==> config.mk <==
export PLATFORM = asap7
export DESIGN_NAME = fetch_instr_buf
export DESIGN_NICKNAME = d
export VERILOG_FILES = /design/src/rtl/fetch_instr_buf.sv
export SDC_FILE = /design/constraint.sdc
export NUM_CORES = 1
export LEC_CHECK = 0
export ABC_AREA = 0
export BUFFER_PORTS_ARGS = -buffer_cell BUFx3_ASAP7_75t_R
export CORE_MARGIN = 1.2
export CORE_UTILIZATION = 61
export CORNER = TC
export DETAILED_ROUTE_END_ITERATION = 8
export HOLD_SLACK_MARGIN = 3.0
export PLACE_DENSITY_LB_ADDON = 0.15
export SYNTH_ARGS = -nofsm -noshare
export SYNTH_HDL_FRONTEND = slang
export SYNTH_SLANG_ARGS = --single-unit
==> constraint.sdc <==
# times in ps, capacitances in fF
create_clock -name clk -period 440 [get_ports clk]
set_clock_uncertainty 5 [all_clocks]
set_input_delay 22 -clock clk [delete_from_list [all_inputs] [get_ports clk]]
set_output_delay 22 -clock clk [all_outputs]
set_load 1 [all_outputs]
==> src/rtl/fetch_instr_buf.sv <==
// Instruction buffer between the icache return path and decode: splits 8B fetch
// blocks into single-instruction entries of an in-order queue, flushed by nuke.
package fetch_instr_buf_pkg;
  typedef struct packed {
    logic valid;
  } t_nuke_pkt;

  typedef struct packed {
    logic [63:0] pc;
    logic [31:0] instr;
  } t_instr_pkt;
endpackage

module fetch_instr_buf
  import fetch_instr_buf_pkg::*;
#(
  parameter int DEPTH = 4
) (
  input  logic                       clk,
  input  logic                       reset_n,
  input  t_nuke_pkt                  nuke_rb1,
  input  logic                       resume_fetch_rbx,
  input  logic                       fb_valid_if2,
  input  logic [63:0]                fb_pc_if2,
  input  logic [63:0]                fb_data_if2,
  output logic                       fb_ready_if2,
  output logic                       valid_fe1,
  output t_instr_pkt                 instr_fe1,
  input  logic                       decode_ready_de0,
  output logic [$clog2(DEPTH+1)-1:0] occ_fe1
);
  // state | meaning
  // RUN   | normal push/pop operation
  // DRAIN | after nuke: queue empty, stale icache returns accepted and dropped
  localparam int PW = (DEPTH > 1) ? $clog2(DEPTH) : 1;
  localparam int OW = $clog2(DEPTH + 1);

  typedef enum logic {RUN = 1'b0, DRAIN = 1'b1} t_state;

  t_state            state_q, state_d;
  t_instr_pkt        mem_q [DEPTH];
  logic [PW-1:0]     head_q, head_d, tail_q, tail_d;
  logic [OW-1:0]     occ_q, occ_d;
  logic              nuke, run, pop, push_acc;
  logic [1:0]        npush;
  logic [OW-1:0]     free_slots;

  function automatic logic [PW-1:0] ptr_inc(input logic [PW-1:0] p);
    return (p == PW'(DEPTH - 1)) ? '0 : p + PW'(1);
  endfunction

  assign nuke = nuke_rb1.valid;
  assign run  = (state_q == RUN);

  // FSM: state register
  always_ff @(posedge clk or negedge reset_n) begin
    if (!reset_n) state_q <= RUN;
    else          state_q <= state_d;
  end

  // FSM: next state
  always_comb begin
    state_d = state_q;
    case (state_q)
      RUN:     if (nuke) state_d = DRAIN;
      DRAIN:   if (resume_fetch_rbx && !nuke) state_d = RUN;
      default: state_d = RUN;
    endcase
  end

  // FSM: outputs; ready is derived from the registered count only
  always_comb begin
    free_slots   = OW'(DEPTH) - occ_q;
    fb_ready_if2 = !run || (free_slots >= OW'(2));
    valid_fe1    = run && (occ_q != '0) && !nuke;
    instr_fe1    = mem_q[head_q];
    occ_fe1      = occ_q;
  end

  assign pop      = valid_fe1 && decode_ready_de0;
  assign push_acc = run && fb_valid_if2 && fb_ready_if2 && !nuke;
  assign npush    = !push_acc ? 2'd0 : (fb_pc_if2[2] ? 2'd1 : 2'd2);

  always_comb begin
    head_d = head_q;
    tail_d = tail_q;
    occ_d  = occ_q;
    if (nuke) begin
      head_d = '0;
      tail_d = '0;
      occ_d  = '0;
    end else begin
      if (pop) head_d = ptr_inc(head_q);
      if (npush == 2'd1) tail_d = ptr_inc(tail_q);
      else if (npush == 2'd2) tail_d = ptr_inc(ptr_inc(tail_q));
      occ_d = occ_q + OW'(npush) - OW'(pop);
    end
  end

  always_ff @(posedge clk or negedge reset_n) begin
    if (!reset_n) begin
      head_q <= '0;
      tail_q <= '0;
      occ_q  <= '0;
      for (int i = 0; i < DEPTH; i++) mem_q[i] <= '0;
    end else begin
      head_q <= head_d;
      tail_q <= tail_d;
      occ_q  <= occ_d;
      if (push_acc) begin
        if (fb_pc_if2[2]) begin
          mem_q[tail_q] <= '{pc: fb_pc_if2, instr: fb_data_if2[63:32]};
        end else begin
          mem_q[tail_q]          <= '{pc: fb_pc_if2, instr: fb_data_if2[31:0]};
          mem_q[ptr_inc(tail_q)] <= '{pc: fb_pc_if2 + 64'd4, instr: fb_data_if2[63:32]};
        end
      end
    end
  end

  a_pc_align: assert property (@(posedge clk) disable iff (!reset_n)
    fb_valid_if2 |-> (fb_pc_if2[1:0] == 2'b00));
  a_occ_max: assert property (@(posedge clk) disable iff (!reset_n)
    occ_q <= OW'(DEPTH));
  a_no_overflow: assert property (@(posedge clk) disable iff (!reset_n)
    push_acc |-> (int'(occ_q) + int'(npush) <= DEPTH));
  a_stall_stable: assert property (@(posedge clk) disable iff (!reset_n)
    (valid_fe1 && !decode_ready_de0) |=> $stable(instr_fe1));
endmodule
==> results.yml, run 1 <==
timing:
  layout_min_cycle_time_ps: 437
  finalMaxSlewViolations: 0
  fmax_mhz: 2290
  rsz0062_at_grt: "no"
  setup_violations: 0
  finalWorstSetupSlack_ps: 2.85
  worstMarginPinSlew_ps: 213
  setup-tns-final_ps: 0
  fin_crit_sh: 0.994
  max-slew-margin-rel: 0.335
  hold_viol_final: 0
routing:
  route.vias.total: 30049
  wire_per_inst_microns: 2.62
  routed_wl_microns: 9670
  drc: 0
  drtPass1Iterations: 5
  ant_nets: 0
  drt_iter0_markers: 1007
  via_per_inst: 8.16
final_layout:
  layout.nets: 3630
  final_core_util: 0.752
  syn2layout_area_growth_pct: 21.9
  diodes: 0
  nFillCells: 2734
  drive_above_1_share: 0.352
worst_setup_path:
  slowest_delay_ps: 67
  rr_endpoint: "mem_q[170]$_DFFE_PN0P_"
  worstSetupPathType: "reg -> out"
  crit_path_max_fanout: 80
  worst-r2r-cell-count: 7
  crit_chain: "BUFx3, BUFx10, NOR2x1, AO21x1, AO21x1, BUFx3"
  critical_path.startpoint_type: "flop"
  critPathSlowestCell: "DFFASRHQNx1"
  critPathCaptureType: "primary output"
  crit_buf_inv: 3
  r2r-start: "occ_fe1[1]$_DFF_PN0_"
  cp_num_cells: 6
  critPathTopFamily: "buffers and inverters"
  required_ps: 413
  reg2reg_setup_slack_ps: 22
  cp_data_arrival_time_ps: 410
yosys:
  postSynth.asyncResetShare: 1.00
  yosys.area.top_type: "DFFASRHQNx1"
  synthFlopType: "DFFASRHQNx1"
  synthTopCellsByCount: "392 x DFFASRHQNx1, 386 x AO21x1, 337 x INVx1"
  synth.distinct_cells: 44
  synth.most_common_cell: "DFFASRHQNx1"
  yosysSeqAreaShare: 0.433
  ys_ff_latch: 392
  avgSynthCellArea_sq_um: 0.135
  synthTopCellsByArea: "DFFASRHQNx1 43%, AO21x1 9.8%, OA211x2 4.5%"
  netlist_instances: 2538
  syn_area_sq_um: 343
  ys.warnings.count: 1
  synth_top_area_frac: 0.433
power_and_ir_drop:
  pwr-share-clk: 0.222
  seqPwrFrac: 0.423
  p_leak_nw: 321
  internal-power_w: 0.00242
  power_frac_comb: 0.355
  power_density_nw_per_um2: 8550
  ir_worst_vdd_uv: 3810
  switching_share: 0.322
  switchingPower_w: 0.00115
hold_path:
  hold_path_class: "in -> async"
die:
  io_pins: 235
  start_util: 0.617
  dieArea_sq_um: 682
  rows: 87
  fp.dieH_microns: 26.1
  die_x_microns: 26.1
  coreArea_sq_um: 556
placed_design:
  portBuffers: 234
  place_ws_ps: 41.8
  hpwl_microns: 5650
  place_congestion: 0.591
grt:
  grt_use_total: 0.167
  grt_pass1_vias: 27127
  grt_max_degree: 134
  gr-total-overflow: 0
  grt_first_pass_wirelength_microns: 14700
clock_tree:
  clk_pin_slew_ps: 18
  cts-root-buf: "BUFx8"
  insertion_delay_ps: 96
  cts_inserted_buffers: 23
  cts_tree: "built"
  cts_max_level: 1
  clk_path_buf_depth: 3
  clock-sinks: 392
status:
  status: "complete, no violations"
run:
  drv_cap: 0
-- per-layer routing --
metal,GRT usage,share of wire,vias up,wire length (microns)
M6,0,0.00021,0,2
M4,0.0329,0.18,339,1770
M3,0.358,0.50,3438,4860
M2,0.393,0.28,15864,2690
M5,0.0310,0.036,4,346
M7,0,0,-,0
M1,-,-,10404,-
-- registers in the layout, summed over array words and instances, names as in the netlist --
register  cells
state_q       1
occ_fe1       3
tail_q        2
mem_q       384
head_q        2
-- tightest hold or removal path: cells and delay by family --
family / cells / cell delay (ps)
buffers and inverters: 6 / 115
-- cell usage in the layout (no fill, tap or decap), types with 16 or more instances in the layout --
master	instances
BUFx2	485
DFFASRHQNx1	392
TIEHIx1	392
AO21x1	386
INVx1	333
BUFx3	271
AND3x1	171
OA211x2	131
NAND2x1	114
OA21x2	110
NOR2x1	106
AND2x2	90
AO221x1	87
AO32x1	79
OR3x1	52
AOI21x1	47
AND4x1	34
AO22x2	33
OAI21x1	22
BUFx16f	20
XOR2x2	16
BUFx6f	16
-- final cells by class --
type                            count  area (sq um)  share of cell area
Inverter                          340          15.0              0.0360
Timing Repair Buffer              778          62.9               0.150
Sequential cell                   392           149               0.356
Clock inverter                      8         0.685             0.00164
Multi-Input combinational cell   1568           160               0.383
Tie cell                          392          17.1              0.0410
Tap cell                          174          5.07              0.0121
Clock buffer                       32          8.43              0.0202
-- worst max-delay path by stage --
stage                                     start                     end  slack, ps
after floorplan            occ_fe1[0]$_DFF_PN0_    occ_fe1[2]$_DFF_PN0_         82
after global placement     occ_fe1[1]$_DFF_PN0_  mem_q[117]$_DFFE_PN0P_         50
after detailed placement   occ_fe1[1]$_DFF_PN0_  mem_q[105]$_DFFE_PN0P_         42
after CTS                  occ_fe1[1]$_DFF_PN0_   mem_q[42]$_DFFE_PN0P_         24
after global routing      head_q[0]$_DFFE_PN0P_           instr_fe1[14]          5
final                     head_q[0]$_DFFE_PN0P_           instr_fe1[14]          3
-- repair_timing --
item                                    4_1_cts  5_1_grt
endpoints found under the setup margin        0        0
setup buffers                                 0        0
hold buffers                                483        1
hold endpoints to repair                    539       12
-- per-stage QoR --
| step | power (W) | hold slack (ps) | instance area [sq um] | instances |
|---|---|---|---|---|
| floorplan | 0.00234 | -4.16 | 360 | 2929 |
| global placement | 0.00265 | 30.7 | 373 | 3160 |
| detailed placement | 0.00267 | 30.7 | 373 | 3160 |
| CTS | 0.00355 | 3.10 | 418 | 3683 |
| global route | 0.00367 | 3.29 | 418 | 3684 |
| finish | 0.00357 | 1.72 | 418 | 3684 |
-- power groups by stage --
stage,Sequential (W),Clock [W],Combinational (W)
2_1_floorplan,0.00150,0,0.000839
3_3_place_gp,0.00152,0,0.00112
3_5_place_dp,0.00153,0,0.00114
4_1_cts,0.00151,0.000789,0.00125
5_1_grt,0.00153,0.000820,0.00133
6_report,0.00151,0.000793,0.00127
-- cell families after synthesis --
kind of cell             share of synthesized area
flip-flops                                   0.433
other                                     0.000128
XOR/XNOR                                   0.00982
AND/OR/NAND/NOR                              0.162
adder cells (fa/ha/maj)                   0.000595
buffers and inverters                       0.0996
AO/OA/AOI/OAI                                0.294
(Power assumes the default switching activity.)
==> inputs of run 2 (changes only) <==
Settings changed: BUFFER_PORTS_ARGS -buffer_cell BUFx3_ASAP7_75t_R to unset, CORE_UTILIZATION 61 to 64, DONT_BUFFER_PORTS set to 1.
==> run 2 against run 1 <==
The run now ends with slew limit, setup timing unresolved. Wire length increased by 5.6%. Cell count decreased by 0.76%. Combinational power decreased by 6%. First-iteration DRC count increased by 17%. Critical endpoint is now instr_fe1[44]. Largest power group unchanged.
==> results.yml, run 2 (synthesis results as in run 1) <==
status:
  status: "finished with violations"
  failed_checks: "slew limit, setup timing"
routing:
  wire_per_inst_microns: 2.79
  routed_wl_microns: 10200
  route.vias.total: 30332
  drt_iter0_markers: 1182
  drtPass1Iterations: 6
  via_per_inst: 8.30
  ant_nets: 0
  drc: 0
timing:
  hold_viol_final: 0
  setup_violations: 33
  worstMarginPinSlew_ps: 362
  layout_min_cycle_time_ps: 488
  hold_ws_ps: 2.33
  setup-tns-final_ps: -811
  finalMaxSlewViolations: 70
  fmax_mhz: 2050
  fin_crit_sh: 1.11
  finalWorstSetupSlack_ps: -48.0
  max-slew-margin-rel: -0.131
final_layout:
  layout.nets: 3606
  final_common_cell: "BUFx2"
  largest-register: "mem_q"
  nFillCells: 2500
  final_cell_mix: "695 x BUFx2, 392 x DFFASRHQNx1, 392 x TIEHIx1, 386 x AO21x1, 333 x INVx1"
  drive_above_1_share: 0.349
  syn2layout_area_growth_pct: 20.7
  fin_cells: 3656
  largest_reg_flops: 384
  diodes: 0
power_and_ir_drop:
  ir_worst_vdd_uv: 3540
  power_density_nw_per_um2: 8480
  p_leak_nw: 318
placed_design:
  post-place-cells: 2914
  place_congestion: 0.588
  hpwl_microns: 5350
  portBuffers: 0
grt:
  grt_first_pass_wirelength_microns: 14800
  grt_pass1_vias: 26419
  grt_use_total: 0.179
  grt_max_degree: 158
  gr-total-overflow: 0
worst_setup_path:
  critPathCaptureType: "primary output"
  cp_data_arrival_time_ps: 461
  startpoint: "head_q[0]$_DFFE_PN0P_"
  critical_path.startpoint_type: "flop"
  worstSetupPathType: "reg -> out"
  r2r-start: "occ_fe1[2]$_DFF_PN0_"
  required_ps: 413
  crit_path_max_fanout: 114
hold_path:
  worstHoldStart: "fb_pc_if2[20]"
  hold_path_class: "in -> reg"
die:
  coreArea_sq_um: 529
  fp.dieH_microns: 25.5
  die_x_microns: 25.5
  io_pins: 235
  rows: 85
  dieArea_sq_um: 653
  start_util: 0.648
clock_tree:
  cts_tree: "built"
  cts_inserted_buffers: 22
  clock-sinks: 392
  cts_max_level: 1
  insertion_delay_ps: 95
  clk_path_buf_depth: 3
  clk_pin_slew_ps: 20
  cts-root-buf: "BUFx8"
run:
  drv_cap: 0
==> run 2: changes by cell type in the layout (fill, tap and decap cells not counted), sizes merged <==
cell,delta
BUF,-18
INV,-6
==> run 2: final timing paths <==
check,to,slack [ps],cells past startpoint
worst max register to register,mem_q[56]$_DFFE_PN0P_,15,9
min in group asynchronous,mem_q[130]$_DFFE_PN0P_,7,6
worst min-delay path,mem_q[244]$_DFFE_PN0P_,2,5
max in group asynchronous,mem_q[81]$_DFFE_PN0P_,277,7
worst min register to register,mem_q[251]$_DFFE_PN0P_,52,1
worst max-delay path,instr_fe1[44],-48,6
==> run 2: layout make-up <==
type	instances	area, sq um	area share
multi-input combinational	1568	160	0.387
tie	392	17.1	0.0414
sequential	392	149	0.359
clock inverter	2	0.160	0.000387
clock buffer	37	9.00	0.0217
timing repair buffer	755	58.8	0.142
tap	170	4.96	0.0120
inverter	340	15.0	0.0363
==> run 2: per-layer routing <==
| layer | track usage | vias up | share of wire | wire length, microns |
|---|---|---|---|---|
| M4 | 0.0670 | 430 | 0.22 | 2200 |
| M6 | 0 | 0 | 0.0014 | 14 |
| M7 | 0 | - | 0 | 0 |
| M1 | - | 10356 | - | - |
| M3 | 0.375 | 3732 | 0.49 | 5000 |
| M2 | 0.403 | 15802 | 0.25 | 2600 |
| M5 | 0.0321 | 12 | 0.038 | 389 |
==> run 2: metrics by stage <==
| step | instance area [sq um] | power [W] | setup slack [ps] | utilization |
|---|---|---|---|---|
| after detailed placement | 353 | 0.00247 | 52.5 | 0.666 |
| after CTS | 405 | 0.00345 | 10.2 | 0.765 |
| after global placement | 353 | 0.00245 | 56.6 | 0.666 |
| final | 414 | 0.00351 | -48.0 | 0.782 |
| after floorplan | 360 | 0.00234 | 81.7 | - |
| after global routing | 414 | 0.00360 | -20.0 | 0.782 |
==> run 2: report_power, final <==
part	total (W)	internal [W]	switching, W	leakage (nW)
sequential	0.00151	0.00132	0.000190	66.0
clock	0.000798	0.000423	0.000375	13.9
combinational	0.00120	0.000633	0.000570	238
==> run 2: worst max-delay path, cell delays in order (launching register included) <==
cell	delay, ps
DFFASRHQNx1	61
BUFx6f	25
BUFx3	22
BUFx6f	32
NAND2x1	58
OA211x2	36
AO21x1	22
==> run 2: what timing repair did <==
action | CTS | global route
endpoints found under the hold margin | 782 | 163
hold buffers | 591 | 101
setup buffers | 0 | 10
endpoints found under the setup margin | 0 | 70
==> inputs of run 3 (changes only) <==
Settings changed: CAP_MARGIN set to 0, CORE_UTILIZATION 64 to 55.
==> run 3 against run 2 <==
The run still ends with slew limit, setup timing unresolved. Critical path depth down 2. First-iteration DRC count down 23%. Total power up 0.26%. Sequential power about the same. Maximum frequency up 6.1%. Critical endpoint is now instr_fe1[65]. Largest cell class unchanged. Largest power group unchanged.
==> results.yml, run 3 (synthesis results as in run 1) <==
timing:
  fin_crit_sh: 1.05
  setup-tns-final_ps: -170
  hold_viol_final: 0
  layout_min_cycle_time_ps: 460
  fmax_mhz: 2170
  finalMaxSlewViolations: 54
  worstMarginPinSlew_ps: 343
  max-slew-margin-rel: -0.0727
  setup_violations: 17
  finalWorstSetupSlack_ps: -20.1
  rsz0062_at_grt: "no"
grt:
  grt_first_pass_wirelength_microns: 15100
  grt_pass1_vias: 26580
  grt_max_degree: 188
  grt_use_total: 0.156
  gr-total-overflow: 0
placed_design:
  place_area_sq_um: 353
  portBuffers: 0
  hpwl_microns: 5710
  place_congestion: 0.583
power_and_ir_drop:
  ir_worst_vdd_uv: 3210
  p_total_w: 0.00352
  p_leak_nw: 319
  power_density_nw_per_um2: 8450
routing:
  via_per_inst: 8.27
  drt_iter0_markers: 910
  routed_wl_microns: 10300
  wire_per_inst_microns: 2.78
  drtPass1Iterations: 5
  route.vias.total: 30689
  ant_nets: 0
  drc: 0
die:
  start_util: 0.561
  die_x_microns: 27.4
  rows: 91
  fp.dieH_microns: 27.4
  io_pins: 235
  coreArea_sq_um: 612
  dieArea_sq_um: 749
clock_tree:
  clk_path_buf_depth: 3
  insertion_delay_ps: 98
  cts_tree: "built"
  cts-root-buf: "BUFx8"
  cts_max_level: 1
  clk_pin_slew_ps: 18
  clock-sinks: 392
  cts_inserted_buffers: 23
run:
  drv_cap: 0
final_layout:
  diodes: 0
  syn2layout_area_growth_pct: 21.5
  drive_above_1_share: 0.356
  largest_reg_flops: 384
  final_common_cell: "BUFx2"
  finish.instance_area_sq_um: 416
  largest-register: "mem_q"
  final_core_util: 0.681
  final_cell_mix: "737 x BUFx2, 392 x DFFASRHQNx1, 392 x TIEHIx1, 386 x AO21x1, 333 x INVx1"
  layout.nets: 3647
worst_setup_path:
  critPathCaptureType: "primary output"
  critical_path.startpoint_type: "flop"
  cp_data_arrival_time_ps: 433
  required_ps: 413
  worstSetupPathType: "reg -> out"
  crit_path_max_fanout: 100
status:
  failed_checks: "slew limit, setup timing"
  status: "finished with violations"
hold_path:
  hold_path_class: "in -> reg"
-- run 3: cell count changes in the layout (fill, tap and decap cells not counted), moves of 2 or more --
cell | before | now
NAND2x1 | 112 | 114
BUFx10 | 4 | 7
BUFx24 | 5 | 3
BUFx6f | 16 | 13
NAND2x2 | 3 | 1
BUFx8 | 10 | 6
BUFx2 | 695 | 737
INVx3 | 3 | 7
-- run 3: per-layer routing --
metal | global-route usage | wire [microns] | vias to the layer above
M1 | - | - | 10439
M2 | 0.361 | 3020 | 16511
M3 | 0.320 | 5020 | 3393
M4 | 0.0549 | 1950 | 346
M5 | 0.0272 | 324 | 0
M6 | 0 | 0 | 0
M7 | 0 | 0 | -
-- run 3: area by class of cell --
type	count	area (sq um)
Tap cell	182	5.31
Clock inverter	9	0.904
Inverter	340	15.0
Fill cell	3208	195
Sequential cell	392	149
Clock buffer	32	8.46
Timing Repair Buffer	795	61.0
Multi-Input combinational cell	1568	160
Tie cell	392	17.1
-- run 3: worst paths after layout --
kind,slack (ps),cells past startpoint,startpoint,end
setup / recovery,-20,4,head_q[0]$_DFFE_PN0P_,instr_fe1[65]
hold / removal,5,5,fb_pc_if2[2],mem_q[20]$_DFFE_PN0P_
setup reg to reg,9,10,occ_fe1[1]$_DFF_PN0_,mem_q[42]$_DFFE_PN0P_
hold reg to reg,51,1,mem_q[252]$_DFFE_PN0P_,mem_q[252]$_DFFE_PN0P_
max in group asynchronous,282,6,reset_n,mem_q[120]$_DFFE_PN0P_
min in group asynchronous,20,6,reset_n,mem_q[354]$_DFFE_PN0P_
-- run 3: where the power goes --
part / internal (W) / switching [W]
Combinational: 0.000634 / 0.000565
Sequential: 0.00132 / 0.000191
Clock: 0.000414 / 0.000397
-- run 3: metrics by stage --
step,setup WS [ps],hold slack [ps],instances
after CTS,24.9,-59.6,3568
final,-20.1,4.94,3710
after global routing,1.33,3.34,3710
after global placement,58.9,-2.08,2932
after floorplan,81.7,-4.16,2929
after detailed placement,49.3,-2.29,2932
-- run 3: critical path, stage by stage, from the launching register on --
cell	delay, ps
DFFASRHQNx1	92
BUFx10	49
NAND2x1	49
OA211x2	34
AO21x1	24
-- run 3: what timing repair did --
action | CTS | global route
hold endpoints to repair | 782 | 158
hold buffers | 595 | 141
setup endpoints to repair | 0 | 0
setup buffers | 0 | 0
